[src/rtl/rgb_code_encoder.sv]
// rgb_code_encoder: debounced push buttons edit a 3-bit RGB code (clear > load > inc > dec).
// Define RGB_ENC_REPEAT_EN to enable auto-repeat of the increment button while held.
module rgb_code_encoder #(
   parameter int DEBOUNCE_CYCLES = 1000000,
   parameter int REPEAT_CYCLES   = 62500000
) (
   input  logic       clk,
   input  logic       rst,
   input  logic [3:0] btn,
   input  logic [1:0] sw,
   output logic [2:0] code,
   output logic       code_valid
);
   localparam int DW = $clog2(DEBOUNCE_CYCLES);
   if (DEBOUNCE_CYCLES < 2) begin : g_bad_debounce
      $error("DEBOUNCE_CYCLES must be at least 2");
   end
   if (REPEAT_CYCLES < 1) begin : g_bad_repeat
      $error("REPEAT_CYCLES must be at least 1");
   end
   logic [3:0]    btn_s1_q, btn_s1_d, btn_s2_q, btn_s2_d;
   logic [1:0]    sw_s1_q, sw_s1_d, sw_s2_q, sw_s2_d;
   logic [3:0]    db_q, db_d, prev_q, prev_d;
   logic [DW-1:0] cnt_q [4];
   logic [DW-1:0] cnt_d [4];
   logic [3:0]    ev;
   logic [2:0]    code_q, code_d;
   logic          valid_q, valid_d;
   always_comb begin
      btn_s1_d = btn;
      btn_s2_d = btn_s1_q;
      sw_s1_d  = sw;
      sw_s2_d  = sw_s1_q;
      prev_d   = db_q;
      db_d     = db_q;
      // the level flips on the edge the count would reach DEBOUNCE_CYCLES
      for (int i = 0; i < 4; i++) begin
         cnt_d[i] = '0;
         if (btn_s2_q[i] != db_q[i]) begin
            if (cnt_q[i] == DW'(DEBOUNCE_CYCLES - 1)) db_d[i] = btn_s2_q[i];
            else cnt_d[i] = cnt_q[i] + 1'b1;
         end
      end
   end
`ifdef RGB_ENC_REPEAT_EN
   localparam int RW = $clog2(REPEAT_CYCLES + 1);
   logic [RW-1:0] rpt_q, rpt_d;
   logic          rep;
   // counter holds cycles since the press (or last repeat) while btn[0] stays down
   always_comb begin
      rep   = db_q[0] && (rpt_q == RW'(REPEAT_CYCLES));
      rpt_d = !db_q[0] ? '0 : rep ? RW'(1) : rpt_q + 1'b1;
   end
   always_ff @(posedge clk or posedge rst) begin
      if (rst) rpt_q <= '0;
      else rpt_q <= rpt_d;
   end
   assign ev = (db_q & ~prev_q) | {3'b000, rep};
`else
   assign ev = db_q & ~prev_q;
`endif
   always_comb begin
      code_d  = ev[3] ? 3'b000 :
                ev[2] ? {sw_s2_q, code_q[0]} :
                ev[0] ? code_q + 3'd1 :
                ev[1] ? code_q - 3'd1 : code_q;
      valid_d = |ev;
   end
   always_ff @(posedge clk or posedge rst) begin
      if (rst) begin
         btn_s1_q <= '0;
         btn_s2_q <= '0;
         sw_s1_q  <= '0;
         sw_s2_q  <= '0;
         db_q     <= '0;
         prev_q   <= '0;
         code_q   <= '0;
         valid_q  <= 1'b0;
         for (int i = 0; i < 4; i++) cnt_q[i] <= '0;
      end else begin
         btn_s1_q <= btn_s1_d;
         btn_s2_q <= btn_s2_d;
         sw_s1_q  <= sw_s1_d;
         sw_s2_q  <= sw_s2_d;
         db_q     <= db_d;
         prev_q   <= prev_d;
         code_q   <= code_d;
         valid_q  <= valid_d;
         for (int i = 0; i < 4; i++) cnt_q[i] <= cnt_d[i];
      end
   end
   assign code       = code_q;
   assign code_valid = valid_q;
endmodule
[config.mk]
export PLATFORM = ihp-sg13g2
export DESIGN_NAME = rgb_code_encoder
export DESIGN_NICKNAME = d
export VERILOG_FILES = /design/src/rtl/rgb_code_encoder.sv
export SDC_FILE = /design/constraint.sdc
export NUM_CORES = 1
export LEC_CHECK = 0
export CELL_PAD_IN_SITES_DETAIL_PLACEMENT = 1
export CELL_PAD_IN_SITES_GLOBAL_PLACEMENT = 1
export CORE_MARGIN = 18
export CORE_UTILIZATION = 52
export CTS_CLUSTER_DIAMETER = 30
export DETAILED_ROUTE_END_ITERATION = 12
export DONT_BUFFER_PORTS = 1
export MAX_ROUTING_LAYER = Metal4
export PLACE_DENSITY = 0.89
export SLEW_MARGIN = 20
export SYNTH_ARGS = -nofsm -noshare
export SYNTH_HDL_FRONTEND = slang
export SYNTH_SLANG_ARGS = --single-unit
export TNS_END_PERCENT = 10
[constraint.sdc]
create_clock -name clk -period 5.3 [get_ports clk]
set_clock_uncertainty 0.05 [all_clocks]
set_input_delay 0.53 -clock clk [delete_from_list [all_inputs] [get_ports clk]]
set_output_delay 0.53 -clock clk [all_outputs]
set_load 0.01 [all_outputs]
==> results.json, run 1 <==
{
  "p_clk_share_pct": 27.7,
  "synth_cell_types": 31,
  "setup-violations-final": 0,
  "yosysTopAreaCellShare_pct": 55.2,
  "ys_warn_count": 1,
  "hold_violations": 0,
  "antenna_found_initial": 0,
  "end_kind": "asynchronous set/reset pin",
  "max_freq_ghz": 0.590,
  "core-area_mm2": 0.0176,
  "first_iter_violations": 189,
  "status": "complete, but fails checks",
  "maxCapViolations": 0,
  "syn_avg_cell_area_um2": 18.7,
  "die_h_um": 169,
  "synth_largest_area_cell": "dfrbpq_1",
  "rsz0062_at_grt": "no",
  "die-area_mm2": 0.0286,
  "gp_congestion": 0.564,
  "hold_path_class": "register to register",
  "share_comb_of_total_power_pct": 1.7,
  "wl_per_cell_um": 27.3,
  "drv_slew": 0,
  "start_util_pct": 52.5,
  "tap_cells": 0,
  "clock_latency_ns": 0.34,
  "min_from": "btn_s1_q[0]",
  "clk_pin_slew_ns": 0.04,
  "antenna_cells": 0,
  "p_int_mw": 1.31,
  "seq_area_mm2": 0.00509,
  "dp_hpwl_um": 10100,
  "final_common_cell": "dfrbpq_1",
  "nets": 517,
  "clockRootBuffer": "buf_4",
  "hold_buffers": 0,
  "crit_chain": "inv_1 > buf_1 > buf_1 > buf_1 > buf_1 > buf_1",
  "track_usage_pct": 9.80,
  "crit_top_cell": "buf_1",
  "fillers": 1098,
  "critPathLaunch": "rst",
  "crit_slowest_cell": "buf_1",
  "cts_max_level": 4,
  "cpPeakStageDelay_ns": 0.24,
  "cts_setup_buffers": 0,
  "layout_common_cells": "dfrbpq_1, nor2_1, xnor2_1",
  "multiInputGateArea_mm2": 0.00363,
  "cts_num_sinks": 104,
  "ant_nets": 0,
  "p_switching_mw": 0.215,
  "power.leakage_nw": 498,
  "drt_first_pass_iters": 5,
  "synth-seq-cells": 104,
  "worstPathMaxFanout": 8,
  "fin_area_mm2": 0.00949,
  "grt_overflow": 0,
  "relSlewSlack_pct": 81.4,
  "grt_max_degree": 17,
  "port_buffers": 0,
  "clockBufferDepth": 2,
  "setup_tns_ns": 0,
  "cts_made_buffers": 17,
  "crit_arrival_ns": 1.80,
  "tightest_slew_ns": 0.468,
  "ios": 12,
  "drive_gt1_share_pct": 5.24,
  "area_growth_syn_to_layout_pct": 2.79,
  "syn_area_mm2": 0.00923,
  "cts_resized": 0,
  "synth.area.top_cells": "dfrbpq_1, xnor2_1, nor2_1, nand4_1, xor2_1",
  "power_switching_share_pct": 14.1,
  "rows": 35,
  "grt_pass1_wl_um": 23500,
  "rr_startpoint": "cnt_q[21]",
  "p_seq_share_pct": 70.6,
  "grt_pass1_vias": 3699,
  "critPathRequiredTime_ns": 5.41,
  "fin_crit_ns": 1.69,
  "die_x_um": 169,
  "syn_nets": 502,
  "crit_type": "primary input to asynchronous set/reset pin",
  "final.period_utilization_pct": 32.0,
  "drc": 0,
  "ys_seq_area_share_pct": 55.2,
  "vias_per_cell": 6.72,
  "cts_tree": "done",
  "vias": 3459,
  "drt-total-wl_um": 14100,
  "vdd_drop_max_mv": 1.17,
  "synthCells": 494,
  "startpoint_type": "primary input",
  "power.density_mw_per_mm2": 161,
  "drv_fanout": 1,
  "placed_area_mm2": 0.00905,
  "violations": "max-fanout violations"
}
==> per-layer routing <==
metal   vias to the layer above  share of wire, %  global-route usage (%)  wire length (µm)
Metal5                        -                 0                       -                 0
Metal4                        0               1.7                       0               241
Metal3                       49                37                    9.42              5250
Metal2                     1602                61                    20.1              8570
Metal1                     1808                 -                       -                 -
==> power by group through the flow <==
stage          registers (mW)  clock network (mW)  logic (mW)
3_5_place_dp             1.09                   0      0.0267
2_1_floorplan            1.09                   0      0.0233
4_1_cts                  1.08               0.431      0.0268
5_1_grt                  1.08               0.461      0.0297
6_report                 1.08               0.422      0.0262
3_3_place_gp             1.09                   0      0.0248
==> cell usage after synthesis, drive strengths merged <==
master / count
nor4: 30
or3: 6
a221oi: 2
nor2: 76
xor2: 16
nor3: 20
nor2b: 5
mux2: 10
and3: 2
nand4: 24
nand3: 15
dfrbpq: 104
or4: 4
a22oi: 1
nand2b: 6
and2: 6
and4: 7
inv: 22
nand2: 27
xnor2: 50
o21ai: 13
buf: 32
nand3b: 3
a21o: 2
a21oi: 10
or2: 1
==> final cells by class <==
| class | instances | share of cell area (%) |
|---|---|---|
| flip-flops and latches | 104 | 53.7 |
| clock inverters | 8 | 0.459 |
| multi-input cells | 336 | 38.3 |
| repair buffers | 28 | 2.14 |
| clock buffers | 17 | 4.13 |
| inverters | 22 | 1.26 |
==> sequential cells by signal, summed over array words and instances (netlist names) <==
name	cells
btn_s1_q	4
btn_s2_q	4
code	3
code_valid	1
db_q	4
cnt_q	80
sw_s1_q	2
sw_s2_q	2
prev_q	4
==> worst max-delay path: cells and delay by family <==
kind     cells  cell delay (ns)
buf+inv      6             1.26
==> stage by stage <==
stage / power (mW) / cells / setup slack, ns / util [%] / hold slack [ns]
floorplan: 1.11 / 494 / 2.72 / - / 0.134
global placement: 1.11 / 490 / 3.35 / 51.5 / 0.137
detailed placement: 1.12 / 490 / 3.25 / 51.5 / 0.139
CTS: 1.53 / 515 / 3.61 / 53.9 / 0.145
global route: 1.57 / 515 / 3.52 / 53.9 / 0.121
finish: 1.52 / 515 / 3.61 / 53.9 / 0.146
==> worst paths after layout <==
| check | cells after the start | endpoint | slack, ns |
|---|---|---|---|
| min | 0 | btn_s2_q[0] | 0.15 |
| min in group asynchronous | 1 | cnt_q[63] | 0.41 |
| max reg2reg | 5 | cnt_q[38] | 3.75 |
| max in group clk | 5 | cnt_q[38] | 3.75 |
| min reg2reg | 0 | btn_s2_q[0] | 0.15 |
| max | 6 | cnt_q[18] | 3.61 |
==> logic make-up (layout without fill, tap and decap cells) <==
| family | Yosys count | in the layout | synth area share [%] |
|---|---|---|---|
| and+or+nand+nor | 232 | 232 | 24.1 |
| DFF | 104 | 104 | 55.2 |
| xor gates and xnor gates | 66 | 66 | 10.4 |
| buffers and inverters | 54 | 75 | 5.43 |
| AOI/OAI and AO/OA | 28 | 28 | 2.97 |
| muxes | 10 | 10 | 1.97 |
Power figures use the tool's default switching activity.
==> run 2, diff against run 1 <==
--- a/config.mk
+++ b/config.mk
@@ -8,12 +8,12 @@
 export CELL_PAD_IN_SITES_DETAIL_PLACEMENT = 1
 export CELL_PAD_IN_SITES_GLOBAL_PLACEMENT = 1
 export CORE_MARGIN = 18
-export CORE_UTILIZATION = 52
+export CORE_UTILIZATION = 47
 export CTS_CLUSTER_DIAMETER = 30
 export DETAILED_ROUTE_END_ITERATION = 12
 export DONT_BUFFER_PORTS = 1
 export MAX_ROUTING_LAYER = Metal4
-export PLACE_DENSITY = 0.89
+export PLACE_DENSITY = 0.85
 export SLEW_MARGIN = 20
 export SYNTH_ARGS = -nofsm -noshare
 export SYNTH_HDL_FRONTEND = slang
==> constraint.sdc (replaced) <==
create_clock -name clk -period 1.5 [get_ports clk]
set_clock_uncertainty 0.05 [all_clocks]
set_input_delay 0.15 -clock clk [delete_from_list [all_inputs] [get_ports clk]]
set_output_delay 0.15 -clock clk [all_outputs]
set_load 0.01 [all_outputs]
==> run 2 against run 1 <==
  * First-iteration DRC count is 22% higher
  * Sequential cell count did not move
  * The run still ends with max-fanout violations unresolved
  * Power grew to 4.1 times the previous value
  * Global-route usage fell by 0.21 points
  * Clock-buffer cell count unchanged
  * Register-to-register slack lost 3.6 ns
==> results.json, run 2 (synthesized netlist as in run 1, its figures left out) <==
{
  "status": "complete, but fails checks",
  "violations": "max-fanout violations",
  "cts_max_level": 4,
  "wl_per_cell_um": 27.5,
  "final.period_utilization_pct": 90.8,
  "power.density_mw_per_mm2": 629,
  "layout_common_cells": "dfrbpq_1, nor2_1, xnor2_1",
  "tap_cells": 0,
  "hold_violations": 0,
  "antenna_cells": 0,
  "drt_first_pass_iters": 4,
  "regMostFlops": "cnt_q",
  "setup_tns_ns": 0,
  "min_from": "btn_s1_q[1]",
  "drt-total-wl_um": 14600,
  "tightest_slew_ns": 0.373,
  "drv_slew": 0,
  "clock_latency_ns": 0.30,
  "final_common_cell": "dfrbpq_1",
  "max_freq_ghz": 0.734,
  "area_growth_syn_to_layout_pct": 8.75,
  "r2r_setup_slack_ns": 0.14,
  "vias": 3644,
  "ios": 12,
  "min_path_cells": 0,
  "maxCapViolations": 0,
  "setup-violations-final": 0,
  "rsz0062_at_grt": "no",
  "power.leakage_nw": 561,
  "die-area_mm2": 0.0310,
  "relSlewSlack_pct": 85.1,
  "vias_per_cell": 6.85,
  "grt_pass1_wl_um": 25200,
  "drc": 0,
  "first_iter_violations": 230,
  "clockRootBuffer": "buf_8",
  "fin_area_mm2": 0.0100,
  "core-area_mm2": 0.0190,
  "track_usage_pct": 9.59,
  "drive_gt1_share_pct": 5.64,
  "placed_area_mm2": 0.00913,
  "grt_pass1_vias": 3888,
  "ant_nets": 0,
  "clockBufferDepth": 2,
  "drv_fanout": 1,
  "gp_congestion": 0.566,
  "cts_num_sinks": 104,
  "crit_arrival_ns": 1.45,
  "worstPathMaxFanout": 5,
  "rr_endpoint": "cnt_q[57]",
  "startpoint_type": "register",
  "cts_tree": "done",
  "vdd_drop_max_mv": 8.66,
  "end_kind": "register",
  "min_to": "btn_s2_q[1]",
  "cts_setup_buffers": 0,
  "die_x_um": 176,
  "r2r.worst_path.cells": 4,
  "critPathRequiredTime_ns": 1.59,
  "dp_hpwl_um": 10300,
  "cts_resized": 0,
  "hold_path_class": "register to register",
  "grt_max_degree": 17,
  "start_util_pct": 48.6,
  "largest_register_ffs": 80,
  "nets": 534,
  "fin_crit_ns": 1.36,
  "clk_pin_slew_ns": 0.03,
  "antenna_found_initial": 0,
  "crit_type": "register to register",
  "rows": 36,
  "rr_startpoint": "cnt_q[40]",
  "grt_overflow": 0,
  "die_h_um": 176,
  "cts_made_buffers": 17,
  "port_buffers": 0
}
==> run 2: critical path, stage by stage, from the launching register on <==
cell and delay, ns:
dfrbpq_1 0.23, nand4_1 0.26, nor4_2 0.31, mux2_1 0.22, nor4_1 0.14
==> run 2: layer usage <==
| metal | wire (µm) | track usage, % | vias up | share of wire, % |
|---|---|---|---|---|
| Metal3 | 5500 | 8.99 | 58 | 38 |
| Metal4 | 256 | 0 | 0 | 1.7 |
| Metal5 | 0 | - | - | 0 |
| Metal1 | - | - | 1849 | - |
| Metal2 | 8880 | 19.9 | 1737 | 61 |
==> run 2: worst max-delay path by stage <==
stage,start,endpoint,slack [ns],depth (start not counted)
4_1_cts,cnt_q[40],cnt_q[57],0.13,4
2_1_floorplan,rst,btn_s1_q[0],0.18,1
3_5_place_dp,cnt_q[60],cnt_q[77],0.17,5
6_report,cnt_q[40],cnt_q[57],0.14,4
5_1_grt,cnt_q[40],cnt_q[57],0.01,4
3_3_place_gp,cnt_q[20],cnt_q[33],0.23,5
==> run 2: cell type report <==
type / count / area [µm²]
Timing Repair Buffer: 45 / 394
Clock buffer: 17 / 749
Clock inverter: 8 / 43.5
Inverter: 22 / 122
Sequential cell: 104 / 5090
Fill cell: 1196 / 8970
Multi-Input combinational cell: 336 / 3630
==> run 2: what timing repair did <==
action                                  4_1_cts  5_1_grt
hold endpoints to repair                      7        0
endpoints found under the setup margin        0        0
hold buffers                                  7        0
==> run 2: metrics by stage <==
step | hold WS, ns | power, mW | instances | setup slack (ns) | utilization [%]
2_1_floorplan | 0.132 | 3.92 | 494 | 0.182 | -
3_3_place_gp | 0.132 | 3.93 | 500 | 0.225 | 48.0
3_5_place_dp | 0.132 | 3.94 | 500 | 0.172 | 48.0
4_1_cts | 0.140 | 6.36 | 532 | 0.134 | 52.8
5_1_grt | 0.144 | 6.46 | 532 | 0.00966 | 52.8
6_report | 0.141 | 6.31 | 532 | 0.137 | 52.8
==> run 2: report_power, final <==
group	total, mW	internal, mW	switching (mW)
sequential	3.81	3.79	0.0254
combinational	0.110	0.0378	0.0722
clock	2.39	1.61	0.780
total	6.31	5.43	0.877
